### src/rtl/step_down_counter_pkg.sv
// Shared constants for the step-down counter: debounce lengths for the board and
// for simulation, plus the width of the debounce stability counter.
package step_down_counter_pkg;

    localparam int DEBOUNCE_CYCLES_DEFAULT = 1_000_000;  // 10 ms at 100 MHz
    localparam int DEBOUNCE_CYCLES_SIM     = 4;

    function automatic int debounce_cnt_width(input int cycles);
        return $clog2(cycles) + 1;
    endfunction

endpackage

### src/rtl/step_down_counter_button_conditioner.sv
// Button conditioner: 2-FF synchroniser, stability-count debouncer and a
// registered one-cycle rising-edge pulse of the debounced level.
module button_conditioner
    import step_down_counter_pkg::*;
#(
    parameter int DEBOUNCE_CYCLES = DEBOUNCE_CYCLES_DEFAULT
) (
    input  logic clk,
    input  logic btnU,
    input  logic btn_raw,
    output logic level,
    output logic pulse
);

    localparam int CW = debounce_cnt_width(DEBOUNCE_CYCLES);
    localparam logic [CW-1:0] CNT_LAST = CW'(DEBOUNCE_CYCLES - 1);

    logic          r_sync1;
    logic          r_sync2;
    logic [CW-1:0] r_cnt;
    logic          r_level;
    logic          r_level_d;
    logic          r_pulse;

    always_ff @(posedge clk or posedge btnU) begin
        if (btnU) begin
            r_sync1 <= 1'b0;
            r_sync2 <= 1'b0;
        end else begin
            r_sync1 <= btn_raw;
            r_sync2 <= r_sync1;
        end
    end

    // Any disagreement that does not last DEBOUNCE_CYCLES cycles restarts the count.
    always_ff @(posedge clk or posedge btnU) begin
        if (btnU) begin
            r_cnt   <= '0;
            r_level <= 1'b0;
        end else if (r_sync2 != r_level) begin
            if (r_cnt == CNT_LAST) begin
                r_level <= r_sync2;
                r_cnt   <= '0;
            end else begin
                r_cnt <= r_cnt + CW'(1);
            end
        end else begin
            r_cnt <= '0;
        end
    end

    always_ff @(posedge clk or posedge btnU) begin
        if (btnU) begin
            r_level_d <= 1'b0;
            r_pulse   <= 1'b0;
        end else begin
            r_level_d <= r_level;
            r_pulse   <= r_level & ~r_level_d;
        end
    end

    assign level = r_level;
    assign pulse = r_pulse;

endmodule

### src/rtl/step_down_counter.sv
// Down counter driven by debounced step (btnC) and load (btnL) buttons, with a
// one-cycle borrow pulse on the 0 -> max wrap and a zero flag.
module step_down_counter
    import step_down_counter_pkg::*;
#(
    parameter int WIDTH           = 3,
    parameter int DEBOUNCE_CYCLES = DEBOUNCE_CYCLES_DEFAULT
) (
    input  logic             clk,
    input  logic             btnU,
    input  logic             btnC,
    input  logic             btnL,
    input  logic [WIDTH-1:0] sw,
    output logic [WIDTH-1:0] Q,
    output logic             zero,
    output logic             borrow
);

    logic [1:0]       w_btn_raw;
    logic [1:0]       w_pulse;
    logic             w_step;
    logic             w_load;
    logic [WIDTH-1:0] r_q;
    logic             r_borrow;

    // Index 0 is the step button, index 1 the load button.
    assign w_btn_raw = {btnL, btnC};

    generate
        for (genvar gi = 0; gi < 2; gi++) begin : g_cond
            button_conditioner #(
                .DEBOUNCE_CYCLES(DEBOUNCE_CYCLES)
            ) u_cond (
                .clk    (clk),
                .btnU   (btnU),
                .btn_raw(w_btn_raw[gi]),
                .level  (),
                .pulse  (w_pulse[gi])
            );
        end
    endgenerate

    assign w_step = w_pulse[0];
    assign w_load = w_pulse[1];

    // Load has priority; a step arriving in the same cycle is dropped.
    always_ff @(posedge clk or posedge btnU) begin
        if (btnU) begin
            r_q      <= '0;
            r_borrow <= 1'b0;
        end else if (w_load) begin
            r_q      <= sw;
            r_borrow <= 1'b0;
        end else if (w_step) begin
            r_q      <= r_q - WIDTH'(1);
            r_borrow <= (r_q == '0);
        end else begin
            r_borrow <= 1'b0;
        end
    end

    assign Q      = r_q;
    assign zero   = (r_q == '0);
    assign borrow = r_borrow;

endmodule

### config.mk
export PLATFORM = asap7
export DESIGN_NAME = step_down_counter
export DESIGN_NICKNAME = d
export VERILOG_FILES = /design/src/rtl/step_down_counter_pkg.sv /design/src/rtl/step_down_counter_button_conditioner.sv /design/src/rtl/step_down_counter.sv
export SDC_FILE = /design/constraint.sdc
export NUM_CORES = 1
export LEC_CHECK = 0
export BUFFER_PORTS_ARGS = -buffer_cell BUFx4_ASAP7_75t_R
export CORE_ASPECT_RATIO = 0.75
export CORE_MARGIN = 1
export CORE_UTILIZATION = 65
export CORNER = TC
export DETAILED_ROUTE_END_ITERATION = 7
export GPL_TIMING_DRIVEN = 1
export PLACE_DENSITY_LB_ADDON = 0.25
export SLEW_MARGIN = 25
export SYNTH_ARGS = -nofsm -noshare
export SYNTH_HDL_FRONTEND = slang
export SYNTH_SLANG_ARGS = --single-unit
### constraint.sdc
# times in ps, capacitances in fF
create_clock -name clk -period 550 [get_ports clk]
set_clock_uncertainty 15 [all_clocks]
set_input_delay 27.5 -clock clk [delete_from_list [all_inputs] [get_ports clk]]
set_output_delay 27.5 -clock clk [all_outputs]
set_load 2 [all_outputs]
==> out/summary.txt, run 1 <==
Setup total negative slack -> 0 ps
Yosys top cell by area -> DFFASRHQNx1
Outcome -> complete, no violations
Post-route cell area -> 45.2 um^2
Worst-Margin Slew -> 58.9 ps
Compound-Gate Fraction of Synth Area -> 0.0623
Most common cell in the synthesized netlist -> DFFASRHQNx1
H-tree Lvls -> 2
Comb pwr share -> 0.093
CTS tree -> built
Setup Viol. Count Final -> 0
Nets@finish -> 326
Total clock sinks -> 56
Slowest cell on the critical path -> DFFASRHQNx1
Power Density -> 3350 nW/um^2
Number of remaining DRC errors -> 0
Yosys cell types -> 24
CP cell instances -> OR5x1 -> OR3x1 -> OR5x1 -> XOR2x2 -> AND2x4
Total iterations of the first detailed-routing run -> 3
Main combinational cell family by area after synthesis -> simple AND/OR/NAND/NOR gates
WS Path Type -> reg -> reg
Max-Cap Viols -> 0
Synth top cells by count -> DFFASRHQNx1 (56), AND3x1 (29), INVx1 (19)
Seq/Total Area, Yosys -> 0.560
Port Buffer Count -> 11
Post_cts resized -> 0
Drt initial violations -> 76
Final Hold Fails -> 0
Cell Area, Placed -> 42.6 um^2
CP Launch Type -> register
# IOs -> 12
Worst Hold Class -> in -> reg
Crit-path max FO -> 7
Crit path DAT -> 386 ps
Buf/Inv on CP -> 0
WP data required -> 583 ps
Crit path time final -> 353 ps
Adder-Cell Fraction of Synth Area -> 0
CP peak stage delay -> 84 ps
Clock Tree Buf Depth -> 2
Routed vias/inst -> 6.40
Top area cells in the synthesized netlist -> DFFASRHQNx1 (56%), AND3x1 (6.7%), XOR2x2 (4.2%), AND2x2 (4.2%), NAND2x1 (4.2%)
Flop and latch count out of synthesis -> 56
Crit path max-delay family -> simple AND/OR/NAND/NOR gates
Core region area -> 56.7 um^2
GRT overflow -> 0
Cell mode on critical path -> OR5x1
Sw Ratio -> 0.300
Simple-Gate Fraction of Synth Area -> 0.281
CTS Root Buffer Type -> BUFx2
Max VDD drop -> 0.00117 V
Ys flop type -> DFFASRHQNx1
Worst skew pair latency -> 59 ps
Initial Utilization -> 0.669
Gpl congestion -> 0.546
Die H -> 8.61 um
Slew headroom -> 0.816
Global-route wire length before repair -> 930 um
Number of global-route vias before repair -> 2034
Average wire per standard cell -> 1.53 um
Vias -> 2354
Clock share of power -> 0.437
Lkg Pwr -> 31.3 nW
Syn. warnings -> 1
Sequential share of power -> 0.470
Yosys top cell area share -> 0.560
Maximum clock rate -> 2840 MHz
Die area -> 93.2 um^2
Total routed wirelength -> 564 um
Layout area overhead -> 19.1%
Final Non-Filler Cells -> 368
CTS hold repair buffers -> 11
Post-synthesis xor/xnor area fraction -> 0.0677
DP Wirelength -> 405 um
Fraction of layout cells with a size suffix above 1 -> 0.263
Num CTS Buffers -> 5
Ant diodes -> 0
CTS clk-pin slew, worst paths -> 47 ps
Post-CTS setup buffer count -> 0
Period utilisation layout -> 0.641
Fraction of registers with async set/reset -> 1.00
Syn avg cell area -> 0.163 um^2
GRT Total Usage -> 0.0767
Switching pwr -> 0.0454 mW
Largest net degree at the start of global routing -> 57
Internal power -> 0.106 mW
Row count -> 24
RSZ-0062 raised after global routing -> no
Mapped Cells -> 233
Max-slew violations -> 0
Cell Count Post-Placement -> 344
Critical Path Sink Type -> register
ANT nets after route -> 0
Die width -> 10.8 um
Mapped cell area -> 37.9 um^2
==> per-stage QoR <==
| stage | power (mW) | hold WS, ps | worst slack [ps] | util |
|---|---|---|---|---|
| 2_1_floorplan | 0.0827 | 2.12 | 218 | - |
| 3_3_place_gp | 0.0846 | 25.0 | 208 | 0.752 |
| 3_5_place_dp | 0.0848 | 25.0 | 203 | 0.752 |
| 4_1_cts | 0.150 | 2.60 | 198 | 0.783 |
| 5_1_grt | 0.155 | 0.852 | 188 | 0.797 |
| 6_report | 0.151 | 3.87 | 197 | 0.797 |
==> layer usage <==
| layer | GRT usage | vias to the layer above | wire length (um) |
|---|---|---|---|
| M1 | - | 907 | - |
| M2 | 0.207 | 1301 | 227 |
| M7 | 0 | - | 0 |
| M6 | 0 | 0 | 0 |
| M4 | 0.0207 | 11 | 57 |
| M5 | 0.0179 | 0 | 8 |
| M3 | 0.135 | 135 | 270 |
==> worst reg2reg max path, stage delays in order, from the launching register on <==
cell and delay, ps:
DFFASRHQNx1 84, OR5x1 68, OR3x1 54, OR5x1 63
XOR2x2 40, AND2x4 18
==> flip-flops by register name, summed over array words and instances, names as in the netlist <==
signal and count:
g_cond.u_cond.r_cnt 42, Q 3, g_cond.u_cond.level 2, g_cond.u_cond.pulse 2, g_cond.u_cond.r_level_d 2, g_cond.u_cond.r_sync1 2
g_cond.u_cond.r_sync2 2, borrow 1
==> worst paths after layout <==
kind | startpoint | to | slack [ps] | depth (start not counted)
max | g_cond[1].u_cond.r_cnt[0]$_DFF_PP0_ | g_cond[1].u_cond.r_cnt[16]$_DFF_PP0_ | 197 | 5
min | btnL | g_cond[1].u_cond.r_sync1$_DFF_PP0_ | 4 | 4
max reg2reg | g_cond[1].u_cond.r_cnt[0]$_DFF_PP0_ | g_cond[1].u_cond.r_cnt[16]$_DFF_PP0_ | 197 | 5
min reg2reg | g_cond[1].u_cond.r_sync1$_DFF_PP0_ | g_cond[1].u_cond.r_sync2$_DFF_PP0_ | 29 | 1
max in group asynchronous | btnU | g_cond[1].u_cond.r_cnt[3]$_DFF_PP0_ | 458 | 6
min in group asynchronous | btnU | g_cond[1].u_cond.r_cnt[9]$_DFF_PP0_ | 9 | 5
==> power groups by stage <==
stage	Sequential (mW)	Clock, mW	Combinational [mW]
after global routing	0.0713	0.0693	0.0149
after detailed placement	0.0739	0	0.0109
final	0.0711	0.0660	0.0140
after floorplan	0.0738	0	0.00898
after CTS	0.0712	0.0668	0.0122
after global placement	0.0738	0	0.0108
==> area by class of cell <==
cell class	count	area, um^2
repair buffers	27	2.73
tie cells	56	2.45
well taps	48	1.40
multi-input cells	154	15.6
fillers	259	11.5
inverters	19	0.846
clock buffers	8	0.948
flip-flops and latches	56	21.2
==> cells by family after synthesis <==
family,after synthesis
other,1
AOI/OAI and AO/OA,22
xor gates and xnor gates,16
DFF,56
and+or+nand+nor,116
buffers and inverters,22
==> layout by cell type, fill, tap and decap left out, drive strengths merged, types with 10 or more instances in the layout <==
| cell | synthesis | layout |
|---|---|---|
| OR4 | 10 | 10 |
| NAND2 | 18 | 18 |
| BUF | 3 | 35 |
| AND2 | 19 | 19 |
| DFFASRHQN | 56 | 56 |
| TIEHI | 1 | 56 |
| XOR2 | 10 | 10 |
| OR3 | 17 | 17 |
| INV | 19 | 19 |
| AND3 | 30 | 30 |
| OAI21 | 11 | 11 |
No activity file was read; power rests on OpenSTA's default activity.
==> inputs of run 2 (changes only) <==
- CORE_UTILIZATION: 65 -> 61
- clock period: 550 -> 340 ps (I/O delays scaled with it)
==> run 2 against run 1 <==
  * Combinational power is 82% higher
  * Maximum frequency grew 7.0%
  * Sequential power up 60%
  * Clock power is 38% higher
  * Worst setup slack got worse by 190 ps
  * Cell area up 2.4%
  * Cell count up 4.6%
  * Total power increased by 52%
  * Global-route usage is 0.18 points lower
==> out/summary.txt, run 2 (synthesis gave the netlist of run 1 again) <==
Period utilisation layout -> 0.970 (+0.329)
Fraction of layout cells with a size suffix above 1 -> 0.300 (+0.0372)
Nets@finish -> 343 (+5.2%)
Initial Utilization -> 0.645 (-0.0239)
PnR Total Power -> 0.231 mW (+52%)
Largest net degree at the start of global routing -> 57 (unchanged)
Average wire per standard cell -> 1.56 um (+1.9%)
Port Buffer Count -> 11 (unchanged)
Max-Cap Viols -> 0 (unchanged)
Cell Area, Placed -> 43.6 um^2 (+2.3%)
Fillers -> 266 (+2.7%)
RSZ-0062 raised after global routing -> no
Critical Path Sink Type -> register
Routed vias/inst -> 6.61 (+3.4%)
ANT nets after route -> 0 (unchanged)
Num CTS Buffers -> 5 (unchanged)
Cell mode on critical path -> OR4x1
Setup total negative slack -> 0 ps (unchanged)
Lkg Pwr -> 33.4 nW (+6.6%)
Total clock sinks -> 56 (unchanged)
GRT Total Usage -> 0.0749 (-0.00183)
Crit-path max FO -> 5 (-2)
Die H -> 8.83 um (+2.5%)
CTS clk-pin slew, worst paths -> 51 ps (+4 ps)
Drt initial violations -> 66 (-13%)
Outcome -> complete, no violations
CP peak stage delay -> 81 ps (-3 ps)
WS Path Type -> reg -> reg
Core region area -> 58.8 um^2 (+3.7%)
Gpl congestion -> 0.545 (-0.11%)
Crit path DAT -> 358 ps (-27 ps)
Ant diodes -> 0 (unchanged)
Worst skew pair latency -> 60 ps (+2 ps)
Crit path time final -> 330 ps (-23.0 ps)
Max-slew violations -> 0 (unchanged)
CTS tree -> built
Maximum clock rate -> 3030 MHz (+7.0%)
Final Hold Fails -> 0 (unchanged)
Worst-Margin Slew -> 59.0 ps (+0.119 ps)
GRT overflow -> 0 (unchanged)
Post-CTS setup buffer count -> 0 (unchanged)
Vias -> 2546 (+8.2%)
CP cell instances -> OR4x1 -> OR4x1 -> BUFx3 -> OR3x1 -> NAND2x1 -> OA211x2
CP Launch Type -> register
Total routed wirelength -> 601 um (+6.6%)
Global-route wire length before repair -> 961 um (+3.3%)
Row count -> 24 (unchanged)
Number of global-route vias before repair -> 2189 (+7.6%)
Slowest cell on the critical path -> DFFASRHQNx1
Slew headroom -> 0.816 (about the same)
Die area -> 98.0 um^2 (+5.2%)
Power Density -> 4980 nW/um^2 (+49%)
# IOs -> 12 (unchanged)
Reg with most FFs -> g_cond.u_cond.r_cnt
Setup Viol. Count Final -> 0 (unchanged)
CTS Root Buffer Type -> BUFx2
Number of remaining DRC errors -> 0 (unchanged)
Die width -> 11.1 um (+2.6%)
Worst Hold Class -> in -> reg
WP data required -> 369 ps (-214 ps)
Most frequent cells in the layout -> DFFASRHQNx1 (56), TIEHIx1 (56), AND3x1 (29)
DP Wirelength -> 420 um (+3.7%)
Max VDD drop -> 0.00253 V (+120%)
Clock Tree Buf Depth -> 2 (unchanged)
H-tree Lvls -> 2 (unchanged)
Min Hold Slack -> 8.14 ps (+4.27 ps)
Max reg flops -> 42 (unchanged)
Post-route cell area -> 46.3 um^2 (+2.4%)
Total iterations of the first detailed-routing run -> 3 (unchanged)
Layout area overhead -> 22.0%
run 2: changes by cell type in the layout (fill, tap and decap cells not counted):
cell,change
BUFx3,+11
BUFx2,+6
BUFx10,-1
BUFx12,+1
BUFx16f,-1
BUFx8,-1
INVx3,+1
INVx4,+1
run 2: layout make-up:
class	count	area [um^2]	share of cell area
tie cells	56	2.45	0.0529
flip-flops and latches	56	21.2	0.459
inverters	19	0.846	0.0183
multi-input cells	154	15.6	0.337
well taps	48	1.40	0.0302
clock buffers	6	0.569	0.0123
repair buffers	44	4.04	0.0873
clock inverters	2	0.160	0.00347
run 2: power by group:
part	leakage, nW	internal (mW)	switching [mW]	total (mW)
Clock	0.827	0.0303	0.0606	0.0909
Sequential	8.10	0.112	0.00200	0.114
Combinational	24.4	0.0108	0.0147	0.0255
Total	33.4	0.153	0.0773	0.231
run 2: repair_timing:
| action | CTS | global route |
|---|---|---|
| hold buffers | 16 | 4 |
| endpoints found under the setup margin | 0 | 0 |
| hold endpoints to repair | 5 | 36 |
| gates resized for setup | 0 | 0 |
run 2: final timing paths:
kind | startpoint | end | slack [ps] | depth (start not counted)
worst max-delay path | g_cond[0].u_cond.r_cnt[2]$_DFF_PP0_ | g_cond[0].u_cond.r_cnt[19]$_DFF_PP0_ | 10 | 6
worst min-delay path | btnC | g_cond[0].u_cond.r_sync1$_DFF_PP0_ | 8 | 5
worst max register to register | g_cond[0].u_cond.r_cnt[2]$_DFF_PP0_ | g_cond[0].u_cond.r_cnt[19]$_DFF_PP0_ | 10 | 6
worst min register to register | g_cond[0].u_cond.r_sync1$_DFF_PP0_ | g_cond[0].u_cond.r_sync2$_DFF_PP0_ | 31 | 1
max in group asynchronous | btnU | g_cond[0].u_cond.r_cnt[7]$_DFF_PP0_ | 250 | 6
min in group asynchronous | btnU | g_cond[0].u_cond.pulse$_DFF_PP0_ | 18 | 6
run 2: critical path: cells and delay by family (launching register included):
family | cells | cell delay (ps)
compound gates | 1 | 28
simple gates | 4 | 161
flops | 1 | 81
buf+inv | 1 | 29
run 2: routing by layer:
layer / wire length, um / global-route usage / vias to the layer above
M7: 0 / 0 / -
M3: 292 / 0.142 / 173
M4: 66 / 0.0210 / 7
M1: - / - / 941
M2: 237 / 0.189 / 1425
M6: 0 / 0 / 0
M5: 5 / 0.0144 / 0
run 2: metrics by stage:
stage	utilization	setup slack, ps	std cells
3_5_place_dp	0.742	19.5	355
5_1_grt	0.787	2.46	385
2_1_floorplan	-	7.68	288
6_report	0.787	10.3	385
4_1_cts	0.774	10.9	379
3_3_place_gp	0.742	24.7	355
==> inputs of run 3 (changes only) <==
- GPL_ROUTABILITY_DRIVEN: unset -> 0
- HOLD_SLACK_MARGIN: unset -> 15.0
==> run 3 against run 2 <==
  * Utilization rose by 0.62 points
  * Largest cell class unchanged
  * Sequential power barely moved
  * Sequential cell count did not move
  * Worst hold slack improved by 17 ps
  * Maximum frequency barely moved
  * Non-clock buffer count rose by 5
  * Critical path depth did not move
  * Total power rose by 0.37%
  * Via count fell by 0.35%
  * Worst setup slack improved by 0.055 ps
  * Highest routed layer unchanged
==> out/summary.txt, run 3 (synthesis gave the netlist of run 1 again) <==
Outcome -> complete, no violations
M4 GRT Util -> 0.0210 (unchanged)
Crit-path max FO -> 5 (unchanged)
Nets@finish -> 348 (+1.5%)
Total routed wirelength -> 599 um (-0.33%)
Crit path time final -> 330 ps (-0.0551 ps)
Final setup margin -> 10.3 ps (+0.0551 ps)
Fraction of layout cells with a size suffix above 1 -> 0.310 (+0.0102)
Period utilisation layout -> 0.970 (about the same)
GRT overflow -> 0 (unchanged)
RSZ-0062 raised after global routing -> no
Average wire per standard cell -> 1.54 um (-1.6%)
WS Path Type -> reg -> reg
PnR Total Power -> 0.231 mW (+0.37%)
CTS hold repair buffers -> 22 (+6)
Routed vias/inst -> 6.51 (-1.6%)
M2 Track Usage GR -> 0.191 (+0.00194)
Ant diodes -> 0 (unchanged)
Final Hold Fails -> 0 (unchanged)
Global-route wire length before repair -> 975 um (+1.5%)
Max-slew violations -> 0 (unchanged)
Critical Path Sink Type -> register
Register area -> 21.2 um^2 (unchanged)
Setup Viol. Count Final -> 0 (unchanged)
Max-Cap Viols -> 0 (unchanged)
Number of remaining DRC errors -> 0 (unchanged)
GR Util M3 -> 0.145 (+0.00258)
Lkg Pwr -> 33.8 nW (+1.2%)
Initial Utilization -> 0.645 (unchanged)
Reg with most FFs -> g_cond.u_cond.r_cnt
CTS Root Buffer Type -> BUFx2
Min Hold Slack -> 25.4 ps (+17.3 ps)
Fillers -> 262 (-1.5%)
Largest net degree at the start of global routing -> 57 (unchanged)
Row count -> 24 (unchanged)
H-tree Lvls -> 2 (unchanged)
Die area -> 98.0 um^2 (unchanged)
Die H -> 8.83 um (unchanged)
Clock Tree Buf Depth -> 2 (unchanged)
Die width -> 11.1 um (unchanged)
Setup total negative slack -> 0 ps (unchanged)
# IOs -> 12 (unchanged)
Total iterations of the first detailed-routing run -> 3 (unchanged)
CTS clk-pin slew, worst paths -> 49 ps (-2 ps)
Multi-input gate area -> 15.6 um^2 (unchanged)
Port Buffer Count -> 11 (unchanged)
CP Launch Type -> register
Max reg flops -> 42 (unchanged)
Crit path DAT -> 358 ps (about the same)
CTS tree -> built
Layout area overhead -> 23.0%
GRT Total Usage -> 0.0759 (+0.000962)
Worst Hold Class -> in -> async
Post-CTS setup buffer count -> 0 (unchanged)
Max VDD drop -> 0.00259 V (+2.5%)
Number of global-route vias before repair -> 2218 (+1.3%)
Worst-Margin Slew -> 75.5 ps (+16.4 ps)
ANT nets after route -> 0 (unchanged)
Slew headroom -> 0.764 (-0.0514)
Total clock sinks -> 56 (unchanged)
Most Used Layer, Global Route -> M2
Core region area -> 58.8 um^2 (unchanged)
Drt initial violations -> 71 (+7.6%)
DP Wirelength -> 420 um (unchanged)
Pre-CTS setup slack -> 19.5 ps (unchanged)
Power Density -> 4960 nW/um^2 (-0.42%)
Worst skew pair latency -> 60 ps (about the same)
Most frequent cells in the layout -> DFFASRHQNx1 (56), TIEHIx1 (56), BUFx2 (30)
Num CTS Buffers -> 5 (unchanged)
Post_cts resized -> 0 (unchanged)
WP data required -> 368 ps (about the same)
Vias -> 2537 (-0.35%)
Maximum clock rate -> 3030 MHz (about the same)
[run 3: cell count changes in the layout (fill, tap and decap cells not counted)]
| cell | before | now |
|---|---|---|
| BUFx2 | 25 | 30 |
[run 3: worst max-delay path: stages, from the launching register on]
cell	delay, ps
DFFASRHQNx1	81
OR4x1	52
OR4x1	53
BUFx3	29
OR3x1	41
OAI21x1	16
AND3x1	26
[run 3: worst paths after layout]
path                       depth (start not counted)  slack, ps                                 from                              endpoint
max                                                6         10  g_cond[0].u_cond.r_cnt[2]$_DFF_PP0_  g_cond[0].u_cond.r_cnt[20]$_DFF_PP0_
min                                                6         25                                 btnU                      Q[2]$_DFFE_PP0P_
max reg2reg                                        6         10  g_cond[0].u_cond.r_cnt[2]$_DFF_PP0_  g_cond[0].u_cond.r_cnt[20]$_DFF_PP0_
min reg2reg                                        1         31   g_cond[0].u_cond.r_sync1$_DFF_PP0_    g_cond[0].u_cond.r_sync2$_DFF_PP0_
max in group asynchronous                          7        208                                 btnU   g_cond[1].u_cond.r_cnt[5]$_DFF_PP0_
min in group clk                                   6         26                                 btnL    g_cond[1].u_cond.r_sync1$_DFF_PP0_
[run 3: per-stage QoR]
step | std cells | utilization | area, um^2
final | 390 | 0.793 | 46.6
after global routing | 390 | 0.793 | 46.6
after CTS | 385 | 0.781 | 45.9
after detailed placement | 355 | 0.742 | 43.6
after global placement | 355 | 0.742 | 43.6
after floorplan | 288 | - | 40.3
[run 3: cell type report]
cell class | count | area share
flip-flops and latches | 56 | 0.455
multi-input cells | 154 | 0.334
repair buffers | 49 | 0.0944
tie cells | 56 | 0.0525
well taps | 48 | 0.0300
inverters | 19 | 0.0181
clock buffers | 6 | 0.0122
clock inverters | 2 | 0.00344
[run 3: power breakdown]
group	total [mW]	internal [mW]	switching [mW]
clock	0.0910	0.0303	0.0608
sequential	0.114	0.112	0.00200
combinational	0.0262	0.0113	0.0148
total	0.231	0.154	0.0776
[run 3: layer usage]
| metal | vias to the layer above | wire (um) |
|---|---|---|
| M1 | 951 | - |
| M2 | 1399 | 235 |
| M3 | 178 | 289 |
| M4 | 9 | 69 |
| M5 | 0 | 5 |
| M6 | 0 | 0 |
| M7 | - | 0 |
